==> src/rtl/mem_arbiter_if.sv <==
// Bus bundle between the two memory requesters, the arbiter and the memory macro.
// The slave modport is the arbiter's view; the master modport is the requester/memory side.
interface mem_arbiter_if #(
  parameter int AW = 32,
  parameter int DW = 32
);
  logic          i_req0;
  logic          i_req1;
  logic          i_we0;
  logic          i_we1;
  logic [AW-1:0] i_addr0;
  logic [AW-1:0] i_addr1;
  logic [DW-1:0] i_wdata0;
  logic [DW-1:0] i_wdata1;
  logic          o_gnt0;
  logic          o_gnt1;
  logic          o_done0;
  logic          o_done1;
  logic [DW-1:0] o_rdata0;
  logic [DW-1:0] o_rdata1;
  logic          o_mem_en;
  logic          o_mem_we;
  logic [AW-1:0] o_mem_addr;
  logic [DW-1:0] o_mem_wdata;
  logic [DW-1:0] i_mem_rdata;
  logic          o_busy;

  modport slave (
    input  i_req0, i_req1, i_we0, i_we1, i_addr0, i_addr1, i_wdata0, i_wdata1, i_mem_rdata,
    output o_gnt0, o_gnt1, o_done0, o_done1, o_rdata0, o_rdata1,
    output o_mem_en, o_mem_we, o_mem_addr, o_mem_wdata, o_busy
  );

  modport master (
    output i_req0, i_req1, i_we0, i_we1, i_addr0, i_addr1, i_wdata0, i_wdata1, i_mem_rdata,
    input  o_gnt0, o_gnt1, o_done0, o_done1, o_rdata0, o_rdata1,
    input  o_mem_en, o_mem_we, o_mem_addr, o_mem_wdata, o_busy
  );
endinterface

==> src/rtl/mem_arbiter.sv <==
// Two-port arbiter (CPU = port 0, loader = port 1) for the shared single-port MIPS memory.
// Define MEM_ARB_RR_EN for round-robin tie-breaking; default build is fixed priority to port 0.
//
// state | meaning
// IDLE  | arbitrate, grant and capture one request
// ISSUE | one-cycle memory strobe with the captured command
// WAIT  | read latency down-counter running, capture read data at terminal count
// DONE  | completion pulse to the winning port
module mem_arbiter #(
  parameter int AW      = 32,
  parameter int DW      = 32,
  parameter int MEM_LAT = 1
) (
  input  logic         i_clk,
  input  logic         i_reset,
  mem_arbiter_if.slave bus
);

  typedef enum logic [1:0] {IDLE, ISSUE, WAIT, DONE} state_t;

  localparam logic [3:0] LAT_M1 = 4'(MEM_LAT - 1);

  state_t        state_q, state_d;
  logic [3:0]    cnt_q, cnt_d;
  logic          we_q;
  logic          port_q;
  logic [AW-1:0] addr_q;
  logic [DW-1:0] wdata_q;
  logic [DW-1:0] rdata0_q;
  logic [DW-1:0] rdata1_q;
  logic          any_req;
  logic          win;
  logic          grant;
  logic          rd_cap;

  assign any_req = bus.i_req0 | bus.i_req1;
  assign grant   = (state_q == IDLE) & any_req & ~i_reset;
  assign rd_cap  = (state_q == WAIT) & (cnt_q == '0);

`ifdef MEM_ARB_RR_EN
  logic last_q;

  // On a tie the port not granted last wins; reset value makes port 0 win the first tie.
  always_comb begin
    win = bus.i_req1 & ~bus.i_req0;
    if (bus.i_req0 && bus.i_req1) win = ~last_q;
  end

  always_ff @(posedge i_clk) begin
    if (i_reset)    last_q <= 1'b1;
    else if (grant) last_q <= win;
  end
`else
  always_comb begin
    win = bus.i_req1 & ~bus.i_req0;
  end
`endif

  always_comb begin
    state_d = state_q;
    cnt_d   = cnt_q;
    unique case (state_q)
      IDLE: begin
        if (any_req) state_d = ISSUE;
      end
      ISSUE: begin
        if (we_q) begin
          state_d = DONE;
        end else begin
          state_d = WAIT;
          cnt_d   = LAT_M1;
        end
      end
      WAIT: begin
        if (cnt_q == '0) state_d = DONE;
        else             cnt_d   = cnt_q - 4'd1;
      end
      DONE: begin
        state_d = IDLE;
      end
      default: begin
        state_d = IDLE;
      end
    endcase
  end

  always_ff @(posedge i_clk) begin
    if (i_reset) begin
      state_q  <= IDLE;
      cnt_q    <= '0;
      we_q     <= 1'b0;
      port_q   <= 1'b0;
      addr_q   <= '0;
      wdata_q  <= '0;
      rdata0_q <= '0;
      rdata1_q <= '0;
    end else begin
      state_q <= state_d;
      cnt_q   <= cnt_d;
      if (grant) begin
        port_q  <= win;
        we_q    <= win ? bus.i_we1    : bus.i_we0;
        addr_q  <= win ? bus.i_addr1  : bus.i_addr0;
        wdata_q <= win ? bus.i_wdata1 : bus.i_wdata0;
      end
      if (rd_cap) begin
        if (port_q) rdata1_q <= bus.i_mem_rdata;
        else        rdata0_q <= bus.i_mem_rdata;
      end
    end
  end

  // Strobes are masked during reset so an aborted transaction never completes or touches memory.
  assign bus.o_gnt0      = grant & ~win;
  assign bus.o_gnt1      = grant & win;
  assign bus.o_done0     = (state_q == DONE) & ~port_q & ~i_reset;
  assign bus.o_done1     = (state_q == DONE) & port_q & ~i_reset;
  assign bus.o_mem_en    = (state_q == ISSUE) & ~i_reset;
  assign bus.o_mem_we    = (state_q == ISSUE) & we_q & ~i_reset;
  assign bus.o_busy      = (state_q != IDLE) & ~i_reset;
  assign bus.o_mem_addr  = addr_q;
  assign bus.o_mem_wdata = wdata_q;
  assign bus.o_rdata0    = rdata0_q;
  assign bus.o_rdata1    = rdata1_q;

endmodule

==> src/flat_wrapper.sv <==
// flat-port wrapper written by rule: the top's interface ports become plain ports
module mem_arbiter_flat 
#(
  parameter int AW      = 32,
  parameter int DW      = 32,
  parameter int MEM_LAT = 1
)
  (i_clk, i_reset, bus_i_req0, bus_i_req1, bus_i_we0, bus_i_we1, bus_i_addr0, bus_i_addr1, bus_i_wdata0, bus_i_wdata1, bus_i_mem_rdata, bus_o_gnt0, bus_o_gnt1, bus_o_done0, bus_o_done1, bus_o_rdata0, bus_o_rdata1, bus_o_mem_en, bus_o_mem_we, bus_o_mem_addr, bus_o_mem_wdata, bus_o_busy);
  mem_arbiter_if #(.AW(AW), .DW(DW)) bus_i ();
  input  logic i_clk;
  input  logic i_reset;
  input wire logic [$bits(bus_i.i_req0)-1:0] bus_i_req0;
  input wire logic [$bits(bus_i.i_req1)-1:0] bus_i_req1;
  input wire logic [$bits(bus_i.i_we0)-1:0] bus_i_we0;
  input wire logic [$bits(bus_i.i_we1)-1:0] bus_i_we1;
  input wire logic [$bits(bus_i.i_addr0)-1:0] bus_i_addr0;
  input wire logic [$bits(bus_i.i_addr1)-1:0] bus_i_addr1;
  input wire logic [$bits(bus_i.i_wdata0)-1:0] bus_i_wdata0;
  input wire logic [$bits(bus_i.i_wdata1)-1:0] bus_i_wdata1;
  input wire logic [$bits(bus_i.i_mem_rdata)-1:0] bus_i_mem_rdata;
  output wire logic [$bits(bus_i.o_gnt0)-1:0] bus_o_gnt0;
  output wire logic [$bits(bus_i.o_gnt1)-1:0] bus_o_gnt1;
  output wire logic [$bits(bus_i.o_done0)-1:0] bus_o_done0;
  output wire logic [$bits(bus_i.o_done1)-1:0] bus_o_done1;
  output wire logic [$bits(bus_i.o_rdata0)-1:0] bus_o_rdata0;
  output wire logic [$bits(bus_i.o_rdata1)-1:0] bus_o_rdata1;
  output wire logic [$bits(bus_i.o_mem_en)-1:0] bus_o_mem_en;
  output wire logic [$bits(bus_i.o_mem_we)-1:0] bus_o_mem_we;
  output wire logic [$bits(bus_i.o_mem_addr)-1:0] bus_o_mem_addr;
  output wire logic [$bits(bus_i.o_mem_wdata)-1:0] bus_o_mem_wdata;
  output wire logic [$bits(bus_i.o_busy)-1:0] bus_o_busy;
  assign bus_i.i_req0 = bus_i_req0;
  assign bus_i.i_req1 = bus_i_req1;
  assign bus_i.i_we0 = bus_i_we0;
  assign bus_i.i_we1 = bus_i_we1;
  assign bus_i.i_addr0 = bus_i_addr0;
  assign bus_i.i_addr1 = bus_i_addr1;
  assign bus_i.i_wdata0 = bus_i_wdata0;
  assign bus_i.i_wdata1 = bus_i_wdata1;
  assign bus_i.i_mem_rdata = bus_i_mem_rdata;
  assign bus_o_gnt0 = bus_i.o_gnt0;
  assign bus_o_gnt1 = bus_i.o_gnt1;
  assign bus_o_done0 = bus_i.o_done0;
  assign bus_o_done1 = bus_i.o_done1;
  assign bus_o_rdata0 = bus_i.o_rdata0;
  assign bus_o_rdata1 = bus_i.o_rdata1;
  assign bus_o_mem_en = bus_i.o_mem_en;
  assign bus_o_mem_we = bus_i.o_mem_we;
  assign bus_o_mem_addr = bus_i.o_mem_addr;
  assign bus_o_mem_wdata = bus_i.o_mem_wdata;
  assign bus_o_busy = bus_i.o_busy;
  mem_arbiter #(.AW(AW), .DW(DW), .MEM_LAT(MEM_LAT)) u_core (.i_clk(i_clk), .i_reset(i_reset), .bus(bus_i));
endmodule
==> config.mk <==
export PLATFORM = ihp-sg13g2
export DESIGN_NAME = mem_arbiter_flat
export DESIGN_NICKNAME = d
export VERILOG_FILES = /design/src/rtl/mem_arbiter_if.sv /design/src/rtl/mem_arbiter.sv /design/src/flat_wrapper.sv
export SDC_FILE = /design/constraint.sdc
export NUM_CORES = 1
export LEC_CHECK = 0
export ABC_AREA = 1
export BUFFER_PORTS_ARGS = -buffer_cell sg13g2_buf_2
export CAP_MARGIN = 20
export CELL_PAD_IN_SITES_DETAIL_PLACEMENT = 2
export CELL_PAD_IN_SITES_GLOBAL_PLACEMENT = 2
export CORE_ASPECT_RATIO = 1.5
export CORE_UTILIZATION = 32
export CTS_CLUSTER_SIZE = 7
export DETAILED_ROUTE_END_ITERATION = 7
export HOLD_SLACK_MARGIN = 0.1
export MAX_ROUTING_LAYER = Metal4
export PLACE_DENSITY_LB_ADDON = 0.1
export SYNTH_ARGS = -nofsm -noshare
export SYNTH_HDL_FRONTEND = slang
export SYNTH_SLANG_ARGS = --single-unit
==> constraint.sdc <==
create_clock -name i_clk -period 2.2 [get_ports i_clk]
set_clock_uncertainty 0.15 [all_clocks]
set_input_delay 0.11 -clock i_clk [delete_from_list [all_inputs] [get_ports i_clk]]
set_output_delay 0.11 -clock i_clk [all_outputs]
set_load 0.01 [all_outputs]
==> run metrics, run 1 <==
number of global-route vias before repair 9,524; max-slew violation count 0; Worst setup SP type primary input; failing checks fanout limit; # Taps 0; dominant synthesized flop cell dfrbpq_1; Die Span Y 282.2 µm; largest net degree at the start of global routing 17; final hold vios 0; DR DRC count 0; Congestion Overflow GR 0; area grow syn2layout 63.96%; Critical R2R Launch u_core.state_q[0]; worst-path fanout max 8; Yosys cell types 23; status finished with violations; fin nets 1,802; max incr delay on CP 0.41 ns; Crit Path Class in2reg; Reg clk slew, reported paths 0.03 ns; PnR worst setup slack 0.07102 ns; Hold Crit Class in2reg; PwrDens 376.6 mW/mm²; start point of the worst hold path bus_i_req0; Initial Utilization 32.33%; setup violators final 0; #FFs+latches synth 136; Final Cycle Share 96.77%; Setup crit end u_core.bus.o_mem_wdata[2]; WP buf/inv 7; clock tree buffer depth 3; initial antenna violation count 0; Rows 65; CP Capture Type register; reg-to-reg slack, setup 0.45 ns; Max Clk Rate 469.7 MHz; area leader, netlist dfrbpq_1; first-pass GRT wire length 73,440 µm; vias 8,327; Max Cap Viol 0; Detailed Routing Iterations Pass 1 4; mean routed wirelength per cell 29.36 µm; chip width 199.8 µm; Post-Place Setup Slack 0.5742 ns; Worst R2R Path Depth 8; maximum VDD drop 9801 µV; CP arrival 2.24 ns; max-fanout violation count 1; post-synthesis area per instance 13.90 µm²; netlist area before placement 0.01304 mm²; Pleak 1319 nW; Final GP Congestion 0.7390; I/O Buffers 300; share of cells above drive strength 1 22.41%; DRC marker count from the first detailed-route iteration 391; most frequent cell after synthesis nand2_1; Yosys warning total 1; final WL 48,200 µm; CTS HTree Levels 5; R2R Path End u_core.bus.o_mem_wdata[2]; cells taking the most area after synthesis dfrbpq_1 (51%), nand2_1 (15%), a21oi_1 (4.8%); sequential-to-total area share from yosys stat 51.09%; Post-DRT Antenna Nets 0; Final Util 53.01%; Post-DP HPWL 31,060 µm; Tot GR Track Use 15.66%; Post-synth top cells nand2_1 (274), dfrbpq_1 (136), inv_1 (106); CTS tree done; Core ar. 0.04033 mm²; I/O Pins 301; CP required 2.31 ns; Slew headroom 90.67%; Critical Path Stages 12; Yosys top cell area share 51.09%; crit path from bus_i_req1; Worst-Margin Slew 0.2338 ns; crit-path cells dlygate4sd3_1 -> buf_2 -> nor2_1 -> dlygate4sd3_1 -> nor3_2 -> nand2_2 -> inv_2 -> buf_2 -> buf_2 -> nand2_1 -> a21oi_1 -> dlygate4sd3_1; clock root cell buf_8; Sink Count 136; delay-heaviest family, CP buffers and inverters; Num CTS Buffers 49; fin crit period 2.129 ns; latest clock arrival within the worst-skew pair 0.37 ns; Die ar. 0.05640 mm²; post-synthesis cell count 938; Vias/cell 5.071; n_diodes 0; critical path's slowest cell dlygate4sd3_1
[area by class of cell]
| class | count | area (µm²) |
|---|---|---|
| Clock buffer | 49 | 1504 |
| Clock inverter | 8 | 43.55 |
| Fill cell | 2604 | 18950 |
| Inverter | 108 | 591.5 |
| Multi-Input combinational cell | 629 | 5240 |
| Sequential cell | 136 | 6662 |
| Tie cell | 136 | 987.0 |
| Timing Repair Buffer | 576 | 6352 |
[sequential cells by signal, indices dropped and copies added, names as in the netlist]
name / flops
u_core.port_q: 1
u_core.bus.o_mem_addr: 32
u_core.bus.o_rdata1: 32
u_core.bus.o_rdata0: 32
u_core.state_q: 2
u_core.bus.o_mem_wdata: 32
u_core.we_q: 1
u_core.cnt_q: 4
[worst register-to-register path, delay by kind of cell (launching register included)]
| kind | cells | stage delay (ns) |
|---|---|---|
| AOI/OAI and AO/OA | 1 | 0.11 |
| buffers and inverters | 4 | 0.80 |
| DFF | 1 | 0.21 |
| and+or+nand+nor | 3 | 0.35 |
[cells in the final DEF (no fill, tap or decap)]
cell and instances:
o21ai_1 67, nor2_2 2, nor2_1 4, xnor2_1 1
nor3_2 1, and2_1 1, nor2b_2 1, a21oi_1 69
dlygate4sd3_1 177, buf_4 1, tiehi 136, nand2b_2 1
nand2_1 274, buf_16 16, inv_2 2, nand2_2 3
buf_2 308, nand3_1 69, nand2b_1 65, nand4_1 1
nor3_1 2, buf_8 33, inv_1 114, nor2b_1 66
buf_1 90, dfrbpq_1 136, a21o_1 1, nor4_1 1
[stage by stage]
| stage | TNS [ns] | hold slack, ns | cells | area [µm²] | power, W |
|---|---|---|---|---|---|
| 2_1_floorplan | 0 | 0.1311 | 1073 | 14020 | 0.004223 |
| 3_3_place_gp | 0 | 0.1421 | 1404 | 16900 | 0.004612 |
| 3_5_place_dp | 0 | 0.1484 | 1404 | 16900 | 0.004637 |
| 4_1_cts | 0 | 0.1567 | 1638 | 21340 | 0.007989 |
| 5_1_grt | -0.02128 | 0.1168 | 1642 | 21380 | 0.008350 |
| 6_report | 0 | 0.1177 | 1642 | 21380 | 0.008052 |
[power breakdown]
| group | switching (W) | internal [W] |
|---|---|---|
| logic | 0.000602 | 0.000623 |
| registers | 0.0000760 | 0.00361 |
| clock network | 0.000976 | 0.00217 |
| total | 0.00165 | 0.00640 |
[worst min path at each step]
stage | cells past startpoint | slack (ns) | end
after floorplan | 1 | 0.13 | u_core.cnt_q[0]
after global placement | 2 | 0.14 | u_core.bus.o_mem_wdata[25]
after detailed placement | 2 | 0.15 | u_core.bus.o_mem_addr[8]
after CTS | 2 | 0.16 | u_core.bus.o_mem_addr[17]
after global routing | 5 | 0.12 | u_core.port_q
final | 5 | 0.12 | u_core.port_q
[kinds of logic after synthesis]
| family | share of synthesized area (%) |
|---|---|
| AO/OA/AOI/OAI | 9.559 |
| XOR/XNOR | 0.1113 |
| buffers and inverters | 8.766 |
| flip-flops | 51.09 |
| other | 0.05566 |
| AND/OR/NAND/NOR | 30.42 |
[what timing repair did]
action,4_1_cts,5_1_grt
setup buffers,0,4
endpoints found under the setup margin,0,11
hold buffers,177,0
resized for setup,0,2
endpoints found under the hold margin,136,0
[layer usage]
metal | routed length (µm) | up-vias | GRT usage [%] | part of all wire, %
Metal5 | 0 | - | - | 0
Metal2 | 28110 | 3944 | 30.45 | 58
Metal1 | - | 4287 | - | -
Metal3 | 19330 | 96 | 16.32 | 40
Metal4 | 761 | 0 | 0.04571 | 1.6
No activity file was read; power rests on OpenSTA's default activity.
==> inputs of run 2 (changes only) <==
--- a/config.mk
+++ b/config.mk
@@ -11,12 +11,13 @@
 export CELL_PAD_IN_SITES_DETAIL_PLACEMENT = 2
 export CELL_PAD_IN_SITES_GLOBAL_PLACEMENT = 2
 export CORE_ASPECT_RATIO = 1.5
+export CORE_MARGIN = 25
 export CORE_UTILIZATION = 32
 export CTS_CLUSTER_SIZE = 7
 export DETAILED_ROUTE_END_ITERATION = 7
 export HOLD_SLACK_MARGIN = 0.1
 export MAX_ROUTING_LAYER = Metal4
-export PLACE_DENSITY_LB_ADDON = 0.1
+export PLACE_DENSITY = 0.92
 export SYNTH_ARGS = -nofsm -noshare
 export SYNTH_HDL_FRONTEND = slang
 export SYNTH_SLANG_ARGS = --single-unit
==> run metrics, run 2 (same netlist as run 1, synthesis figures left out) <==
Sink Count 136 (unchanged); max-fanout violation count 1 (unchanged); Post-DRT Antenna Nets 0 (unchanged); setup violators final 0 (unchanged); post-route setup TNS 0 ns (unchanged); reg-to-reg slack, setup 0.33 ns (-0.12 ns); clock root cell buf_8; PnR worst setup slack 0.1324 ns (+0.06135 ns); Post-DP HPWL 35,470 µm (+14%); # Taps 0 (unchanged); fin crit period 2.068 ns (-0.06135 ns); Metal4 usage 0.2506% (+0.20 points); Final GP Congestion 0.7445 (+0.74%); area grow syn2layout 62.46%; max-slew violation count 0 (unchanged); Congestion Overflow GR 0 (unchanged); max incr delay on CP 0.41 ns (about the same); Vias/cell 5.501 (+8.5%); largest net degree at the start of global routing 17 (unchanged); Hold Crit Class reg2reg; n_diodes 0 (unchanged); Pleak 1332 nW (+0.96%); Worst setup SP type primary input; CP dominant cell by count buf_1; Initial Utilization 32.33% (unchanged); number of global-route vias before repair 10,205 (+7.2%); Critical R2R Launch u_core.state_q[0]; share of cells above drive strength 1 22.18% (-0.23 points); commonest cells after routing, fill and taps aside buf_2 (303), nand2_1 (274), dlygate4sd3_1 (165); CP arrival 2.14 ns (-0.10 ns); Reg clk slew, reported paths 0.03 ns (about the same); Hold Path Stages 2 (-3); latest clock arrival within the worst-skew pair 0.37 ns (about the same); Rows 65 (unchanged); placed instance area 0.01691 mm² (about the same); failing checks fanout limit; first-pass GRT wire length 87,980 µm (+20%); Metal2 Use GR 30.23% (-0.22 points); Max Cap Viol 0 (unchanged); chip width 214.8 µm (+7.5%); Final Cycle Share 93.98% (-2.8 points); Post-Place Setup Slack 0.5234 ns (-0.05085 ns); worst-path fanout max 8 (unchanged); final hold vios 0 (unchanged); mean routed wirelength per cell 37.22 µm (+27%); maximum VDD drop 15,160 µV (+55%); Die Span Y 297.2 µm (+5.3%); clock tree buffer depth 3 (unchanged); CTS tree done; post-route cell area 0.02118 mm² (-0.92%); Num CTS Buffers 49 (unchanged); CP required 2.28 ns (-0.03 ns); CP Capture Type register; Max Clk Rate 483.6 MHz (+3.0%); Worst R2R Path Depth 8 (unchanged); initial antenna violation count 0 (unchanged); fin nets 1,792 (-0.55%); CTS HTree Levels 5 (unchanged); Metal3 Usage GRT 20.71% (+4.4 points); status finished with violations; Worst-Margin Slew 0.3282 ns (+0.09434 ns); Die ar. 0.06385 mm² (+13%); final WL 60,750 µm (+26%); Detailed Routing Iterations Pass 1 4 (unchanged); fillers 2,610 (+0.23%); DR DRC count 0 (unchanged); Final Util 52.52% (-0.49 points); Core ar. 0.04033 mm² (unchanged); Tot GR Track Use 17.34% (+1.7 points); PwrDens 386.1 mW/mm² (+2.5%); critical path's slowest cell dlygate4sd3_1; vias 8,977 (+7.8%); GR peak layer Metal2; RSZ-0062 raised after global routing no; start point of the worst hold path u_core.bus.o_mem_addr[10]; DRC marker count from the first detailed-route iteration 610 (+56%); crit path from bus_i_req0; I/O Buffers 300 (unchanged); most common cell after layout, fill and taps aside buf_2; Total Power 0.008179 W (+1.6%); Crit Path Class in2reg; Slew headroom 86.91% (-3.8 points); crit-path cells dlygate4sd3_1 -> buf_2 -> nand2b_1 -> buf_1 -> buf_1 -> buf_1 -> o21ai_1 -> dlygate4sd3_1 -> nand2_1 -> a21oi_1; I/O Pins 301 (unchanged)
==> run 2: cell types whose count changed in the layout (fill, tap and decap cells not counted) <==
| cell | before | now |
|---|---|---|
| nand2b_1 | 65 | 66 |
| dlygate4sd3_1 | 177 | 165 |
| buf_2 | 308 | 303 |
| buf_1 | 90 | 97 |
| nand2b_2 | 1 | 0 |
==> run 2: routing by layer <==
metal / share of wire (%) / vias up / wire [µm]
Metal4: 1.9 / 0 / 1150
Metal1: - / 4265 / -
Metal5: 0 / - / 0
Metal3: 47 / 159 / 28490
Metal2: 51 / 4553 / 31110
==> run 2: path summary, 6_finish.rpt <==
kind	end
setup / recovery	u_core.bus.o_mem_wdata[13]
hold / removal	u_core.bus.o_mem_addr[10]
setup reg to reg	u_core.bus.o_mem_addr[25]
hold reg to reg	u_core.bus.o_mem_addr[10]
==> run 2: stage by stage <==
step,cells,hold WS [ns]
2_1_floorplan,1073,0.1311
3_3_place_gp,1406,0.1373
3_5_place_dp,1406,0.1484
4_1_cts,1628,0.1560
5_1_grt,1632,0.1739
6_report,1632,0.1653
==> run 2: power breakdown <==
part / internal, W / switching (W)
sequential: 0.00361 / 0.0000946
clock: 0.00217 / 0.00101
combinational: 0.000609 / 0.000687
==> run 2: final cells by class <==
| class | instances | area (µm²) | share of cell area (%) |
|---|---|---|---|
| Clock buffer | 49 | 1504 | 7.100 |
| Clock inverter | 8 | 43.55 | 0.2056 |
| Inverter | 108 | 591.5 | 2.792 |
| Multi-Input combinational cell | 629 | 5235 | 24.71 |
| Sequential cell | 136 | 6662 | 31.45 |
| Tie cell | 136 | 987.0 | 4.659 |
| Timing Repair Buffer | 566 | 6162 | 29.09 |
==> run 2: worst max-delay path: cells and delay by family <==
kind | cells | cell delay, ns
AOI/OAI and AO/OA | 2 | 0.25
buffers and inverters | 6 | 1.42
and+or+nand+nor | 2 | 0.37
==> run 2: what timing repair did <==
item,in CTS,in global routing
hold buffers,165,0
setup endpoints to repair,0,2
hold endpoints to repair,136,0
setup buffers,0,4
resized for setup,0,1
